==> src/rtl/datagram_transmitter.sv <==
// Snapshots datagram on accept, sends SYNC/payload(LSB byte first)/CHK as UART 8N1; TxD falls 1 cycle after accept.
// One-deep pending request while busy, extras dropped; TX_CRC8_EN selects CRC-8 (poly 0x07) instead of the byte sum for CHK.
module datagram_transmitter #(
  parameter int          MSG_BYTES    = 64,
  parameter int          CLKS_PER_BIT = 868,
  parameter logic [7:0]  SYNC_BYTE    = 8'hA5,
  parameter int          GAP_BITS     = 2
) (
  input  logic                   clk,
  input  logic                   rst,
  input  logic [MSG_BYTES*8-1:0] datagram,
  input  logic                   send,
  output logic                   busy,
  output logic                   frame_done,
  output logic                   TxD,
  output logic [15:0]            frame_count
);

  localparam int GAP_CLKS = GAP_BITS * CLKS_PER_BIT;
  localparam int CNT_MAX  = (GAP_CLKS > CLKS_PER_BIT) ? GAP_CLKS : CLKS_PER_BIT;
  localparam int CNT_W    = $clog2(CNT_MAX + 1);
  localparam int IDX_W    = (MSG_BYTES > 1) ? $clog2(MSG_BYTES) : 1;

  localparam logic [CNT_W-1:0] BIT_LAST = CNT_W'(CLKS_PER_BIT - 1);
  localparam logic [CNT_W-1:0] GAP_LAST = CNT_W'(GAP_CLKS - 1);
  localparam logic [IDX_W-1:0] IDX_LAST = IDX_W'(MSG_BYTES - 1);

  typedef enum logic [2:0] {IDLE, SYNC, DATA, CHECK, GAP} state_t;

  state_t                 state_q, state_d;
  logic [CNT_W-1:0]       cnt_q, cnt_d;
  logic [3:0]             bit_q, bit_d;
  logic [IDX_W-1:0]       idx_q, idx_d;
  logic [8:0]             shift_q, shift_d;
  logic [7:0]             chk_q, chk_d;
  logic [MSG_BYTES*8-1:0] snap_q, snap_d;
  logic                   pending_q, pending_d;
  logic                   busy_q, busy_d;
  logic                   done_q, done_d;
  logic                   txd_q, txd_d;
  logic [15:0]            fcnt_q, fcnt_d;

  logic                   accept;
  logic                   ld;
  logic [7:0]             ld_byte;

  function automatic logic [7:0] chk_step(input logic [7:0] c, input logic [7:0] b);
`ifdef TX_CRC8_EN
    logic [7:0] r;
    r = c ^ b;
    for (int i = 0; i < 8; i++) begin
      r = r[7] ? ({r[6:0], 1'b0} ^ 8'h07) : {r[6:0], 1'b0};
    end
    return r;
`else
    return c + b;
`endif
  endfunction

  always_comb begin
    state_d   = state_q;
    cnt_d     = cnt_q;
    bit_d     = bit_q;
    idx_d     = idx_q;
    shift_d   = shift_q;
    chk_d     = chk_q;
    snap_d    = snap_q;
    pending_d = pending_q;
    busy_d    = busy_q;
    done_d    = 1'b0;
    txd_d     = txd_q;
    fcnt_d    = fcnt_q;
    accept    = 1'b0;
    ld        = 1'b0;
    ld_byte   = 8'h00;

    case (state_q)
      IDLE: begin
        if (send) accept = 1'b1;
      end
      SYNC, DATA, CHECK: begin
        if (cnt_q != BIT_LAST) begin
          cnt_d = cnt_q + 1'b1;
        end else if (bit_q != 4'd9) begin
          // shift_q carries the stop bit above the data, so bit 9 drives 1
          cnt_d   = '0;
          bit_d   = bit_q + 4'd1;
          txd_d   = shift_q[0];
          shift_d = {1'b1, shift_q[8:1]};
        end else begin
          case (state_q)
            SYNC: begin
              ld      = 1'b1;
              ld_byte = snap_q[7:0];
              chk_d   = chk_step(chk_q, snap_q[7:0]);
              snap_d  = snap_q >> 8;
              idx_d   = '0;
              state_d = DATA;
            end
            DATA: begin
              ld = 1'b1;
              if (idx_q == IDX_LAST) begin
                ld_byte = chk_q;
                state_d = CHECK;
              end else begin
                ld_byte = snap_q[7:0];
                chk_d   = chk_step(chk_q, snap_q[7:0]);
                snap_d  = snap_q >> 8;
                idx_d   = idx_q + 1'b1;
              end
            end
            default: begin
              cnt_d   = '0;
              txd_d   = 1'b1;
              state_d = GAP;
            end
          endcase
        end
      end
      GAP: begin
        if (cnt_q == GAP_LAST) begin
          if (pending_q || send) begin
            accept = 1'b1;
          end else begin
            busy_d  = 1'b0;
            state_d = IDLE;
          end
        end else begin
          cnt_d = cnt_q + 1'b1;
        end
      end
      default: state_d = IDLE;
    endcase

    if (accept) begin
      snap_d    = datagram;
      chk_d     = 8'h00;
      busy_d    = 1'b1;
      pending_d = 1'b0;
      state_d   = SYNC;
      ld        = 1'b1;
      ld_byte   = SYNC_BYTE;
    end else if (send && state_q != IDLE) begin
      pending_d = 1'b1;
    end

    if (ld) begin
      txd_d   = 1'b0;
      shift_d = {1'b1, ld_byte};
      bit_d   = 4'd0;
      cnt_d   = '0;
    end

    // frame_done and the count land together on the final gap cycle
    if (state_d == GAP && cnt_d == GAP_LAST) begin
      done_d = 1'b1;
      fcnt_d = fcnt_q + 16'd1;
    end
  end

  always_ff @(posedge clk or negedge rst) begin
    if (!rst) begin
      state_q   <= IDLE;
      cnt_q     <= '0;
      bit_q     <= 4'd0;
      idx_q     <= '0;
      shift_q   <= '0;
      chk_q     <= 8'h00;
      snap_q    <= '0;
      pending_q <= 1'b0;
      busy_q    <= 1'b0;
      done_q    <= 1'b0;
      txd_q     <= 1'b1;
      fcnt_q    <= 16'd0;
    end else begin
      state_q   <= state_d;
      cnt_q     <= cnt_d;
      bit_q     <= bit_d;
      idx_q     <= idx_d;
      shift_q   <= shift_d;
      chk_q     <= chk_d;
      snap_q    <= snap_d;
      pending_q <= pending_d;
      busy_q    <= busy_d;
      done_q    <= done_d;
      txd_q     <= txd_d;
      fcnt_q    <= fcnt_d;
    end
  end

  assign busy        = busy_q;
  assign frame_done  = done_q;
  assign TxD         = txd_q;
  assign frame_count = fcnt_q;

endmodule

==> config.mk <==
export PLATFORM = asap7
export DESIGN_NAME = datagram_transmitter
export DESIGN_NICKNAME = d
export VERILOG_FILES = /design/src/rtl/datagram_transmitter.sv
export SDC_FILE = /design/constraint.sdc
export NUM_CORES = 1
export LEC_CHECK = 0
export BUFFER_PORTS_ARGS = -buffer_cell BUFx2_ASAP7_75t_R
export CORE_UTILIZATION = 64
export CORNER = WC
export CTS_BUF_LIST = BUFx8_ASAP7_75t_R
export DETAILED_ROUTE_END_ITERATION = 12
export GPL_TIMING_DRIVEN = 0
export PLACE_DENSITY = 0.87
export SLEW_MARGIN = 20
export SYNTH_ARGS = -nofsm -noshare
export SYNTH_HDL_FRONTEND = slang
export SYNTH_SLANG_ARGS = --single-unit
export TNS_END_PERCENT = 50
==> constraint.sdc <==
# times in ps, capacitances in fF
create_clock -name clk -period 1510 [get_ports clk]
set_input_delay 453 -clock clk [delete_from_list [all_inputs] [get_ports clk]]
set_output_delay 453 -clock clk [all_outputs]
set_load 1 [all_outputs]
* Yosys cells after proc, flatten, opt, wreduce, memory -nomap -nowiden
Index checks and enable logic that the tools add are counted.
** Storage, ports and cells
- Logic and storage cells :: 119
- Flip-flop bits (word level) :: 573
- Input port bits :: 515
- Output and inout bits :: 19
** Operators by class
- Bitwise logic cells :: 2
- $add $sub $neg :: 5
- Mux-type cells :: 63
- Reductions and logical operators :: 20
- Equality and inequality tests :: 17
** Operators by type and width (count)
- 2-to-1 mux 512 bit :: 5
- case mux 512 bit (2 select lines) :: 1
- 2-to-1 mux 8 bit :: 10
- 2-to-1 mux 11 bit :: 5
- 2-to-1 mux 9 bit :: 4
- case mux 8 bit (2 select lines) :: 2
- == test 11 bit (second input constant) :: 2
- case mux 11 bit (2 select lines) :: 1
- 2-to-1 mux 1 bit :: 20
- 2-to-1 mux 3 bit :: 6
- adder 16 x 1 -> 16 bit (second input constant) :: 1
- 2-to-1 mux 4 bit :: 4
- nonzero test 2 bit :: 7
- case mux 6 bit (2 select lines) :: 1
- adder 11 x 1 -> 11 bit (second input constant) :: 1
- inequality test 11 x 10 -> 1 bit (second input constant) :: 1
- inequality test 2 bit (second input constant) :: 5
- AND reduction 5 bit :: 2
- case mux 3 bit (3 select lines) :: 1
- AND reduction 3 bit :: 3
- adder 8 bit :: 1
- adder 6 x 1 -> 6 bit (second input constant) :: 1
- == test 3 x 2 -> 1 bit (second input constant) :: 2
- == test 3 bit (second input constant) :: 2
- other kinds (16) :: 19

* Longest topological paths before layout
Gate-level depths: netlist (run 1).
- Depth after elaboration :: 11
- Gate-level depth with buffers :: 11
- Depth with buffers taken out :: 11

* Worst setup path after synthesis (run 1)
Ideal clock, no wire load.
- Path kind :: in2reg
- Start point :: in send
- End point :: reg fcnt_q[10], in the netlist frame_count[10]
- Stages on the path :: 9
- Buffers on the path :: 1
- Data arrival time :: 845.4 ps
- Setup time :: 38.0 ps
- Slack :: 626.5 ps
- Data required time :: 1472.0 ps
- Cell sequence :: INVx1 > AO211x2 > OA31x2 > NAND2x1 > AO21x1 > OR3x1 > BUFx5 > OR4x1 > XNOR2x1
** Between the ends
- Cells in the longest elaborated chain, start to end :: 8
- Elaborated cells between the ends (all ways) :: 14
- Classes of those cells :: eq/ne (2); mux (10); reduce/logical (2)
** Ends and longest elaborated chain
- start, declared :: line 12 : input logic send,
- logical OR 1 bit :: line 122 : if (pending_q || send) begin
- 2-to-1 mux 1 bit :: line 122
- 2-to-1 mux 1 bit :: line 121 : if (cnt_q == GAP_LAST) begin
- case mux 1 bit (2 select lines) :: line 77 : case (state_q)
- 2-to-1 mux 1 bit :: line 135 : if (accept) begin
- 2-to-1 mux 11 bit :: line 147 : if (ld) begin
- == test 11 bit :: line 155 : if (state_d == GAP && cnt_d == GAP_LAST) begin
- logical AND 1 bit (*) :: line 155
- end signal, assigned :: line 187 : fcnt_q <= fcnt_d;
- end, declared :: line 41 : logic [15:0] fcnt_q, fcnt_d;
Mark *: on every way between the ends. The rest lies on a longest branch, timed or not.
A chain may end at the register's enable or synchronous reset.

* Final worst setup path (run 1)
- Start point :: in send
- End point :: reg fcnt_q[0], in the netlist frame_count[0]
** Between the ends
- Cells in the longest elaborated chain, start to end :: 8
- Elaborated cells between the ends (all ways) :: 14
- Classes of those cells :: eq/ne (2); mux (10); reduce/logical (2)
** Ends and longest elaborated chain
- logical OR 1 bit :: line 122
- 2-to-1 mux 1 bit :: line 122
- 2-to-1 mux 1 bit :: line 121
- case mux 1 bit (2 select lines) (*) :: line 77
- 2-to-1 mux 1 bit (*) :: line 135
- 2-to-1 mux 11 bit (*) :: line 147
- via cnt_d[6] :: line 31 : logic [CNT_W-1:0] cnt_q, cnt_d;
- == test 11 bit (*) :: line 155
- logical AND 1 bit (*) :: line 155
Mark *: on every way through the listed nets, which the timed path passes. The rest lies on a longest branch.

==> results of run 1 <==
[state kept, by name, indices dropped and copies added (netlist names)]
name,flops
busy,1
TxD,1
state_q,3
shift_q,9
cnt_q,11
frame_done,1
idx_q,6
bit_q,4
frame_count,16
pending_q,1
chk_q,8
snap_q,512
[cell families (layout without fill, tap and decap cells)]
kind of cell / Yosys count / count (layout) / synth area share (%)
other: 1 / 573 / 0.0101
and+or+nand+nor: 656 / 656 / 13.5
xor gates and xnor gates: 20 / 20 / 0.792
DFF: 573 / 573 / 50.2
adders and majority gates: 6 / 6 / 0.283
AOI/OAI and AO/OA: 1124 / 1124 / 30.2
buffers and inverters: 313 / 974 / 4.89
[report_power, final]
group	internal [W]	total [W]	switching, W	leakage (nW)
logic	0.0000244	0.0000565	0.0000284	3780
registers	0.000289	0.000303	0.0000130	1420
clock network	0.000157	0.000280	0.000123	307
[final cells by class]
| cell class | instances | area (µm²) | share of cell area, % |
|---|---|---|---|
| Sequential cell | 573 | 217 | 41.4 |
| Tap cell | 238 | 6.94 | 1.32 |
| Multi-Input combinational cell | 1806 | 194 | 37.0 |
| Buffer | 248 | 18.3 | 3.48 |
| Timing Repair Buffer | 543 | 43.3 | 8.26 |
| Clock inverter | 30 | 1.57 | 0.300 |
| Clock buffer | 88 | 15.4 | 2.93 |
| Tie cell | 573 | 25.1 | 4.78 |
| Inverter | 65 | 2.84 | 0.542 |
[layer usage]
layer / wire, µm / vias to the layer above / GRT usage (%)
M3: 5020 / 3071 / 30.7
M7: 1 / - / 0
M4: 1550 / 477 / 4.62
M1: - / 11389 / -
M2: 3040 / 17822 / 35.4
M6: 4 / 2 / 0
M5: 563 / 8 / 5.27
[placed cells by master, fill, tap and decap left out, types with 3 or more instances in the layout]
master and instances:
AO32x1 3, INVx1 82, AND4x1 3, OR3x1 39
NAND2x1 524, OR2x2 18, XNOR2x2 3, NOR3x1 3
XNOR2x1 15, FAx1 6, AO221x1 4, AO22x1 12
OA211x2 511, AND2x2 16, AND3x1 8, OR5x2 5
TIEHIx1 573, NOR2x1 9, AOI21x1 517, BUFx8 89
AND5x1 4, OR5x1 6, OR4x1 19, OA21x2 11
AO21x1 41, DFFASRHQNx1 573, INVx3 3, BUFx2 776
OAI21x1 15, BUFx24 10, INVx2 9
[worst paths after layout]
| path | end |
|---|---|
| max | frame_count[0]$_DFFE_PN0P_ |
| min | shift_q[8]$_DFFE_PN0P_ |
| max reg2reg | frame_count[0]$_DFFE_PN0P_ |
| min reg2reg | shift_q[8]$_DFFE_PN0P_ |
| max in group asynchronous | snap_q[118]$_DFFE_PN0P_ |
| min in group asynchronous | snap_q[381]$_DFFE_PN0P_ |
[worst reg2reg max path: cells and delay by family, from the launching register on]
family	cells	stage delay (ps)
simple gates	6	386
flops	1	126
buf+inv	2	114
compound gates	1	50
xor+xnor	1	36
[per-stage QoR]
stage | instance area [µm²] | cells | TNS (ps)
global placement | 503 | 4036 | -396309
detailed placement | 508 | 4046 | 0
global route | 525 | 4164 | 0
floorplan | 457 | 3265 | 0
finish | 525 | 4164 | 0
CTS | 525 | 4164 | 0
==> summary.txt, run 1 <==
Clock tree
  – Post-cts hold buffer count: 0
  – H-tree levels: 3
  – Setup Buffers After CTS: 0
  – Root Driver: BUFx8
  – Reg clk slew, reported paths: 21 ps
  – Max Root-Sink Buffers: 3
  – Clk Latency, worst-skew pair: 130 ps
  – Clk sink count: 573
  – CTS Buf Count: 71
  – CTS tree: built
  – Resize count post-CTS: 0

Cells and area
  – Nets: 4402
  – Final Util: 78.9%
  – Layout area overhead: 21.3%
  – Antenna Diode Count: 0
  – Fillcell total: 3174
  – Share of layout cells above drive strength 1: 37.2%

Worst setup path
  – Crit path max-delay family: simple AND/OR/NAND/NOR gates
  – Critical path buffers and inverters: 3
  – CP max stage delay: 75 ps
  – Maximum fanout along the worst path: 10
  – Reg-to-reg critical path startpoint: cnt_q[1]$_DFF_PN0_
  – Reg2Reg Setup Slack: 762 ps
  – Critical Path RT: 1601 ps
  – CP Data Arrival Time: 948 ps
  – Crit path kind: input port to register
  – Startpoint Class: input port
  – Worst Setup SP: send
  – Slowest cell on crit path: NAND2x1
  – Worst reg2reg path depth: 10
  – Crit. path cell count: 10
  – Endpoint type of the worst setup path: register
  – Critical path, cell by cell: BUFx2 > INVx1 > OR3x1 > OA31x2 > NAND2x1 > AOI21x1 > NAND3x1 > BUFx2 > OR3x1 > XNOR2x1

Routing
  – Detailed Route WL: 10200 µm
  – Via/cell ratio: 7.87
  – Starting DRT DRC Count: 1027
  – Number of remaining DRC errors: 0
  – Routed vias: 32769
  – Wire length per cell: 2.44 µm
  – Post-route antenna net violation count: 0
  – DRT Pass-1 Iters: 4

Timing
  – Final period util: 56.8%
  – Final setup violation count: 0
  – Slew Viols, Final: 0
  – Final min period: 858 ps
  – Unrepaired setup endpoints after global routing: false
  – Final hold vios: 0
  – Worst rel slew slack: 43.4%
  – Fin Clk Skew: 9.21 ps
  – Worst slew pin tran: 181 ps
  – Peak Freq: 1.17 GHz
  – Worst setup margin: 652 ps
  – Final hold slack: 81.9 ps

Pwr
  – Pwr/cell area: 1220 mW/mm²
  – P_leak: 5500 nW
  – Final Power: 0.000640 W
  – Max VDD drop: 0.000650 V

GRT
  – GRT overflow: 0
  – Vias in the first global route: 30195
  – Tot GR Track Use: 15.3%
  – First-pass GRT wire length: 15800 µm
  – Largest net degree at the start of global routing: 64

Run status
  – Status: finished clean

Synth
  – Syn avg cell area: 0.161 µm²
  – Synth area leader: DFFASRHQNx1
  – Syn Inst Count: 2693
  – Post-synth top cells: DFFASRHQNx1 (573), NAND2x1 (524), AOI21x1 (517)
  – Post-synth top area share: 50.2%
  – FFs w/ async S/R, synth: 100%
  – Seq cells post-synth: 573
  – Sequential-to-total area share from yosys stat: 50.2%
  – Count of cell types in the netlist: 38
  – Most frequent cell after synthesis: DFFASRHQNx1
  – Post-Syn Area: 432 µm²
  – Yosys synthesis warning count: 1
  – Main synth FF type: DFFASRHQNx1
  – Top cells by area, synth: DFFASRHQNx1 (50%), AOI21x1 (14%), OA211x2 (14%)

Die
  – Die width: 28.0 µm
  – # IOs: 534
  – Core box area: 665 µm²
  – Starting Density: 65.0%
  – Die Ht: 28.0 µm
  – Die footprint: 783 µm²
  – Row Count: 95

Run
  – MaxCap Viol Count: 0

Min path
  – Cell count of the worst hold path: 1
  – Hold path startpoint: shift_q[8]$_DFFE_PN0P_
  – HP Class: register to register

Placed design
  – DP HPWL: 7940 µm
  – Port buffer count: 533
  – Routability cong.: 0.630
  – Dpl ws: 531 ps
Power figures use the tool's default switching activity.
==> inputs of run 2 (changes only) <==
Settings changed: CORE_UTILIZATION 64 to 59, PLACE_DENSITY 0.87 to 0.81.
Clock period 1510 ps to 880 ps, I/O delays scaled along.
==> summary.txt, run 2 (synthesis gave the netlist of run 1 again) <==
Timing
  – Final hold vios: 0 (unchanged)
  – Unrepaired setup endpoints after global routing: false (unchanged)
  – Worst rel slew slack: 41.4% (was 43.4%)
  – Worst slew pin tran: 188 ps (was 181 ps)
  – Final period util: 84.6%
  – Fin Clk Skew: 11.2 ps (was 9.21 ps)
  – Peak Freq: 1.34 GHz
  – Setup TNS: 0 ps (unchanged)
  – Final setup violation count: 0 (unchanged)
  – Slew Viols, Final: 0 (unchanged)
  – Worst setup margin: 136 ps (was 652 ps)
  – Final min period: 744 ps

Routing
  – Detailed Route WL: 10200 µm (about the same)
  – Wire length on M3: 4830 µm (was 5020 µm)
  – M2 WL: 3250 µm (was 3040 µm)
  – Number of remaining DRC errors: 0 (unchanged)
  – Post-route antenna net violation count: 0 (unchanged)
  – M4 WL: 1530 µm (was 1550 µm)
  – Wire length per cell: 2.43 µm (was 2.44 µm)
  – Via/cell ratio: 7.70 (was 7.87)
  – Routed vias: 32214 (was 32769)
  – Starting DRT DRC Count: 1076 (was 1027)
  – DRT Pass-1 Iters: 4 (unchanged)

Worst setup path
  – Maximum fanout along the worst path: 10 (unchanged)
  – Startpoint Class: register (was input port)
  – Crit path kind: register to register (was input port to register)
  – Critical Path RT: 971 ps (was 1601 ps)
  – CP Data Arrival Time: 835 ps (was 948 ps)
  – Reg2Reg Setup Slack: 136 ps (was 762 ps)
  – Critical path, cell by cell: OR2x2 > OR5x1 > OR4x1 > BUFx3 > NAND2x1 > AOI21x1 > NAND3x1 > BUFx2 > OR3x1 > XNOR2x1 (was BUFx2 > INVx1 > OR3x1 > OA31x2 > NAND2x1 > AOI21x1 > NAND3x1 > BUFx2 > OR3x1 > XNOR2x1)
  – Endpoint type of the worst setup path: register (unchanged)
  – CP max stage delay: 127 ps (was 75 ps)
  – Slowest cell on crit path: DFFASRHQNx1 (was NAND2x1)

Pwr
  – Max VDD drop: 0.00235 V (was 0.000650 V)
  – Gate power share: 8.6% (was 8.8%)
  – Sequential power share: 47.0% (was 47.4%)
  – Clk pwr share: 44.4% (was 43.8%)
  – Switching share of power: 25.5% (was 25.6%)
  – P_leak: 5520 nW (was 5500 nW)
  – Switch Pwr: 0.000281 W (was 0.000164 W)
  – Internal: 0.000817 W (was 0.000470 W)
  – Pwr/cell area: 2100 mW/mm² (was 1220 mW/mm²)

Run
  – MaxCap Viol Count: 0 (unchanged)

Cells and area
  – Layout area overhead: 21.7% (was 21.3%)
  – Share of layout cells above drive strength 1: 37.1% (was 37.2%)
  – Antenna Diode Count: 0 (unchanged)
  – Nets: 4404 (was 4402)
  – Most flops, register: snap_q (unchanged)
  – Final Util: 72.9% (was 78.9%)
  – Post-route insts no fill: 4183 (was 4164)
  – Commonest non-fill, non-tap cell in the layout: BUFx2 (unchanged)
  – Max reg flops: 512 (unchanged)
  – Post-route cell area: 526 µm² (was 525 µm²)
  – Commonest non-fill, non-tap cells in the layout: BUFx2 (776), DFFASRHQNx1 (573), TIEHIx1 (573) (unchanged)

Run status
  – Status: finished clean (unchanged)

Placed design
  – Area after DPL: 508 µm² (about the same)
  – Dpl ws: 87.4 ps (was 531 ps)
  – DP HPWL: 7980 µm (was 7940 µm)
  – Port buffer count: 533 (unchanged)
  – Dpl cells: 4057 (was 4046)
  – Routability cong.: 0.597 (was 0.630)

Clock tree
  – Clk Latency, worst-skew pair: 129 ps (was 130 ps)
  – Reg clk slew, reported paths: 23 ps (was 21 ps)
  – Resize count post-CTS: 0 (unchanged)
  – H-tree levels: 3 (unchanged)
  – Post-cts hold buffer count: 0 (unchanged)
  – Clk sink count: 573 (unchanged)
  – CTS Buf Count: 72 (was 71)
  – Root Driver: BUFx8 (unchanged)
  – Setup Buffers After CTS: 0 (unchanged)
  – CTS tree: built (unchanged)
  – Max Root-Sink Buffers: 3 (unchanged)

GRT
  – GRT overflow: 0 (unchanged)
  – Tot GR Track Use: 14.1% (was 15.3%)
  – Largest net degree at the start of global routing: 61 (was 64)
  – Vias in the first global route: 29822 (was 30195)
  – First-pass GRT wire length: 15800 µm (about the same)

Die
  – Die width: 29.1 µm (was 28.0 µm)
  – Row Count: 99 (was 95)
  – Core box area: 722 µm² (was 665 µm²)
  – # IOs: 534 (unchanged)
  – Starting Density: 59.9% (was 65.0%)
  – Die Ht: 29.1 µm (was 28.0 µm)
  – Die footprint: 845 µm² (was 783 µm²)

Min path
  – HP Class: register to register (unchanged)
[run 2: cell count changes in the layout (fill, tap and decap cells not counted)]
cell,change
INVx1,+12
BUFx24,+1
BUFx8,+3
INVx2,-6
INVx3,-1
[run 2: power groups by stage]
stage / registers, W / clock network [W] / logic (W)
after floorplan: 0.000524 / 0 / 0.0000369
after CTS: 0.000519 / 0.000493 / 0.0000938
after global placement: 0.000539 / 0 / 0.0000863
after global routing: 0.000520 / 0.000514 / 0.000100
after detailed placement: 0.000528 / 0 / 0.0000936
final: 0.000519 / 0.000490 / 0.0000946
[run 2: cell type report]
class                      instances  area [µm²]
clock buffer                      91        15.9
tie                              573        25.1
buffer                           248        18.3
sequential                       573         217
tap                              248        7.23
inverter                          65        2.84
timing repair buffer             544        43.8
multi-input combinational       1806         194
clock inverter                    35        1.68
fill                            3645         196
[run 2: per-stage QoR]
step	hold WS (ps)	total power [W]
after floorplan	77.0	0.000561
after global placement	80.2	0.000625
after detailed placement	82.1	0.000622
after CTS	81.7	0.00111
after global routing	82.6	0.00113
final	80.9	0.00110
[run 2: per-layer routing]
layer  GRT usage (%)  up-vias
M7                 0        -
M6                 0        0
M5              4.96        4
M4              4.60      418
M3              27.2     2702
M2              33.3    17690
M1                 -    11400
[run 2: worst paths after layout]
| check | from | endpoint | cells past startpoint |
|---|---|---|---|
| setup / recovery | cnt_q[1]$_DFF_PN0_ | frame_count[0]$_DFFE_PN0P_ | 10 |
| hold / removal | shift_q[2]$_DFFE_PN0P_ | shift_q[2]$_DFFE_PN0P_ | 1 |
| setup reg to reg | cnt_q[1]$_DFF_PN0_ | frame_count[0]$_DFFE_PN0P_ | 10 |
| hold reg to reg | shift_q[2]$_DFFE_PN0P_ | shift_q[2]$_DFFE_PN0P_ | 1 |
| max in group asynchronous | rst | snap_q[473]$_DFFE_PN0P_ | 5 |
| min in group asynchronous | rst | snap_q[267]$_DFFE_PN0P_ | 1 |
[run 2: critical path: cells and delay by family, from the launching register on]
| family | cells | cell delay, ps |
|---|---|---|
| buffers and inverters | 2 | 111 |
| AOI/OAI and AO/OA | 1 | 48 |
| xor gates and xnor gates | 1 | 35 |
| DFF | 1 | 127 |
| and+or+nand+nor | 6 | 384 |
==> inputs of run 3 (changes only) <==
Clock period 880 ps to 740 ps, I/O delays scaled along.
==> summary.txt, run 3 (synthesis gave the netlist of run 1 again) <==
Clock tree
  – Post-cts hold buffer count: 0 (unchanged)
  – Reg clk slew, reported paths: 22 ps (was 23 ps)
  – Clk Latency, worst-skew pair: 129 ps (about the same)
  – Max Root-Sink Buffers: 3 (unchanged)
  – Clk sink count: 573 (unchanged)
  – CTS tree: built (unchanged)
  – CTS Buf Count: 72 (unchanged)
  – Root Driver: BUFx8 (unchanged)
  – H-tree levels: 3 (unchanged)

Pwr
  – Pwr/cell area: 2490 mW/mm² (was 2100 mW/mm²)
  – Internal: 0.000971 W (was 0.000817 W)
  – P_leak: 5540 nW (was 5520 nW)
  – Switch Pwr: 0.000335 W (was 0.000281 W)
  – Clk pwr share: 44.4% (about the same)
  – Switching share of power: 25.5% (about the same)
  – Gate power share: 8.5% (was 8.6%)
  – Max VDD drop: 0.00279 V (was 0.00235 V)
  – Sequential power share: 47.0% (about the same)

Worst setup path
  – Crit path kind: register to register (unchanged)
  – Maximum fanout along the worst path: 10 (unchanged)
  – CP Data Arrival Time: 812 ps (was 835 ps)
  – Reg2Reg Setup Slack: 18 ps (was 136 ps)
  – Startpoint Class: register (unchanged)
  – R2r endpoint: frame_count[10]$_DFFE_PN0P_ (was frame_count[0]$_DFFE_PN0P_)
  – Reg-to-reg critical path startpoint: cnt_q[6]$_DFF_PN0_ (was cnt_q[1]$_DFF_PN0_)
  – Critical Path RT: 830 ps (was 971 ps)
  – Worst reg2reg path depth: 10 (unchanged)
  – Endpoint type of the worst setup path: register (unchanged)

Routing
  – Wire length per cell: 2.43 µm (about the same)
  – Number of remaining DRC errors: 0 (unchanged)
  – Wire length on M3: 4840 µm (was 4830 µm)
  – DRT Pass-1 Iters: 5 (was 4)
  – M4 WL: 1550 µm (was 1530 µm)
  – Routed vias: 32259 (was 32214)
  – Post-route antenna net violation count: 0 (unchanged)
  – Detailed Route WL: 10200 µm (about the same)
  – Via/cell ratio: 7.70 (about the same)
  – M2 WL: 3250 µm (about the same)
  – Starting DRT DRC Count: 1088 (was 1076)

Timing
  – Final hold slack: 81.6 ps (was 80.9 ps)
  – Final setup violation count: 0 (unchanged)
  – Worst slew pin tran: 137 ps (was 188 ps)
  – Worst setup margin: 18.0 ps (was 136 ps)
  – Final hold vios: 0 (unchanged)
  – Fin Clk Skew: 11.2 ps (about the same)
  – Final period util: 97.6% (was 84.6%)
  – Peak Freq: 1.38 GHz (was 1.34 GHz)
  – Final min period: 722 ps (was 744 ps)
  – Unrepaired setup endpoints after global routing: false (unchanged)
  – Worst rel slew slack: 57.1% (was 41.4%)
  – Slew Viols, Final: 0 (unchanged)

Cells and area
  – Share of layout cells above drive strength 1: 37.2% (was 37.1%)
  – Most flops, register: snap_q (unchanged)
  – Antenna Diode Count: 0 (unchanged)
  – Layout area overhead: 21.8% (was 21.7%)
  – Fillcell total: 3641 (was 3645)
  – Nets: 4408 (was 4404)
  – Commonest non-fill, non-tap cells in the layout: BUFx2 (776), DFFASRHQNx1 (573), TIEHIx1 (573) (unchanged)
  – Register area: 217 µm² (unchanged)
  – Max reg flops: 512 (unchanged)
  – Commonest non-fill, non-tap cell in the layout: BUFx2 (unchanged)
  – Multi-input logic area: 194 µm² (about the same)

Run status
  – Status: finished clean (unchanged)

GRT
  – Largest net degree at the start of global routing: 61 (unchanged)
  – First-pass GRT wire length: 15800 µm (unchanged)
  – Tot GR Track Use: 14.1% (unchanged)
  – Vias in the first global route: 29822 (unchanged)
  – GRT overflow: 0 (unchanged)

Die
  – Core box area: 722 µm² (unchanged)
  – Die Ht: 29.1 µm (unchanged)
  – Starting Density: 59.9% (unchanged)
  – Row Count: 99 (unchanged)
  – # IOs: 534 (unchanged)
  – Die width: 29.1 µm (unchanged)
  – Die footprint: 845 µm² (unchanged)

Min path
  – Hold path startpoint: snap_q[375]$_DFFE_PN0P_ (was shift_q[2]$_DFFE_PN0P_)
  – Hold EP: snap_q[375]$_DFFE_PN0P_ (was shift_q[2]$_DFFE_PN0P_)
  – Cell count of the worst hold path: 1 (unchanged)
  – HP Class: register to register (unchanged)

Placed design
  – Dpl ws: -10.6 ps (was 87.4 ps)
  – Port buffer count: 533 (unchanged)
  – Routability cong.: 0.597 (unchanged)
  – DP HPWL: 7980 µm (unchanged)

Run
  – MaxCap Viol Count: 0 (unchanged)
==> run 3: cell count changes in the layout (fill, tap and decap cells not counted), sizes merged <==
| cell | delta |
|---|---|
| BUF | +4 |
==> run 3: critical path, stage by stage, from the launching register on <==
cell	delay (ps)
DFFASRHQNx1	118
OR2x2	53
OR5x1	89
OR4x1	67
BUFx3	50
NAND2x1	37
AOI221x1	31
OR5x1	100
BUFx6f	48
OR4x1	67
XNOR2x1	22
==> run 3: through the flow <==
stage          total power [W]  std cells  cell area (µm²)  setup TNS [ps]  util, %
6_report               0.00131       4187              526               0     72.9
5_1_grt                0.00135       4187              526               0     72.9
4_1_cts                0.00131       4183              526               0     72.9
3_5_place_dp          0.000738       4057              508            -294     70.4
3_3_place_gp          0.000743       4046              503         -711704     69.8
2_1_floorplan         0.000666       3265              457               0        -
==> run 3: routing by layer <==
metal  share of wire, %  up-vias  track usage, %
M7                    0        -               0
M1                    -    11410               -
M3                   48     2779            27.2
M2                   32    17637            33.3
M5                  5.3        4            4.96
M4                   15      429            4.60
M6                    0        0               0
==> run 3: power groups by stage <==
stage | logic, W | clock network [W] | registers, W
global route | 0.000118 | 0.000611 | 0.000618
CTS | 0.000111 | 0.000586 | 0.000617
floorplan | 0.0000433 | 0 | 0.000623
finish | 0.000112 | 0.000583 | 0.000617
detailed placement | 0.000111 | 0 | 0.000628
global placement | 0.000102 | 0 | 0.000641
==> run 3: what timing repair did <==
action | CTS | global route
resized for setup | 0 | 5
setup endpoints to repair | 0 | 500
setup buffers | 0 | 4
==> run 3: area by class of cell <==
class                      instances  share of cell area, %
multi-input combinational       1806                   36.9
tap                              248                   1.37
tie                              573                   4.76
timing repair buffer             548                   8.37
inverter                          65                  0.540
sequential                       573                   41.3
clock buffer                      91                   3.02
clock inverter                    35                  0.318
buffer                           248                   3.48
==> run 3: worst max-delay path by stage <==
stage | slack, ps | end | from | cells past startpoint
after floorplan | 80 | frame_count[10]$_DFFE_PN0P_ | cnt_q[1]$_DFF_PN0_ | 10
after global placement | -1670 | TxD$_DFFE_PN1P_ | rst | 1
after detailed placement | -11 | snap_q[426]$_DFFE_PN0P_ | send | 10
after CTS | 0.2 | frame_count[0]$_DFFE_PN0P_ | cnt_q[1]$_DFF_PN0_ | 10
after global routing | 1 | snap_q[402]$_DFFE_PN0P_ | cnt_q[2]$_DFF_PN0_ | 9
final | 18 | frame_count[10]$_DFFE_PN0P_ | cnt_q[6]$_DFF_PN0_ | 10
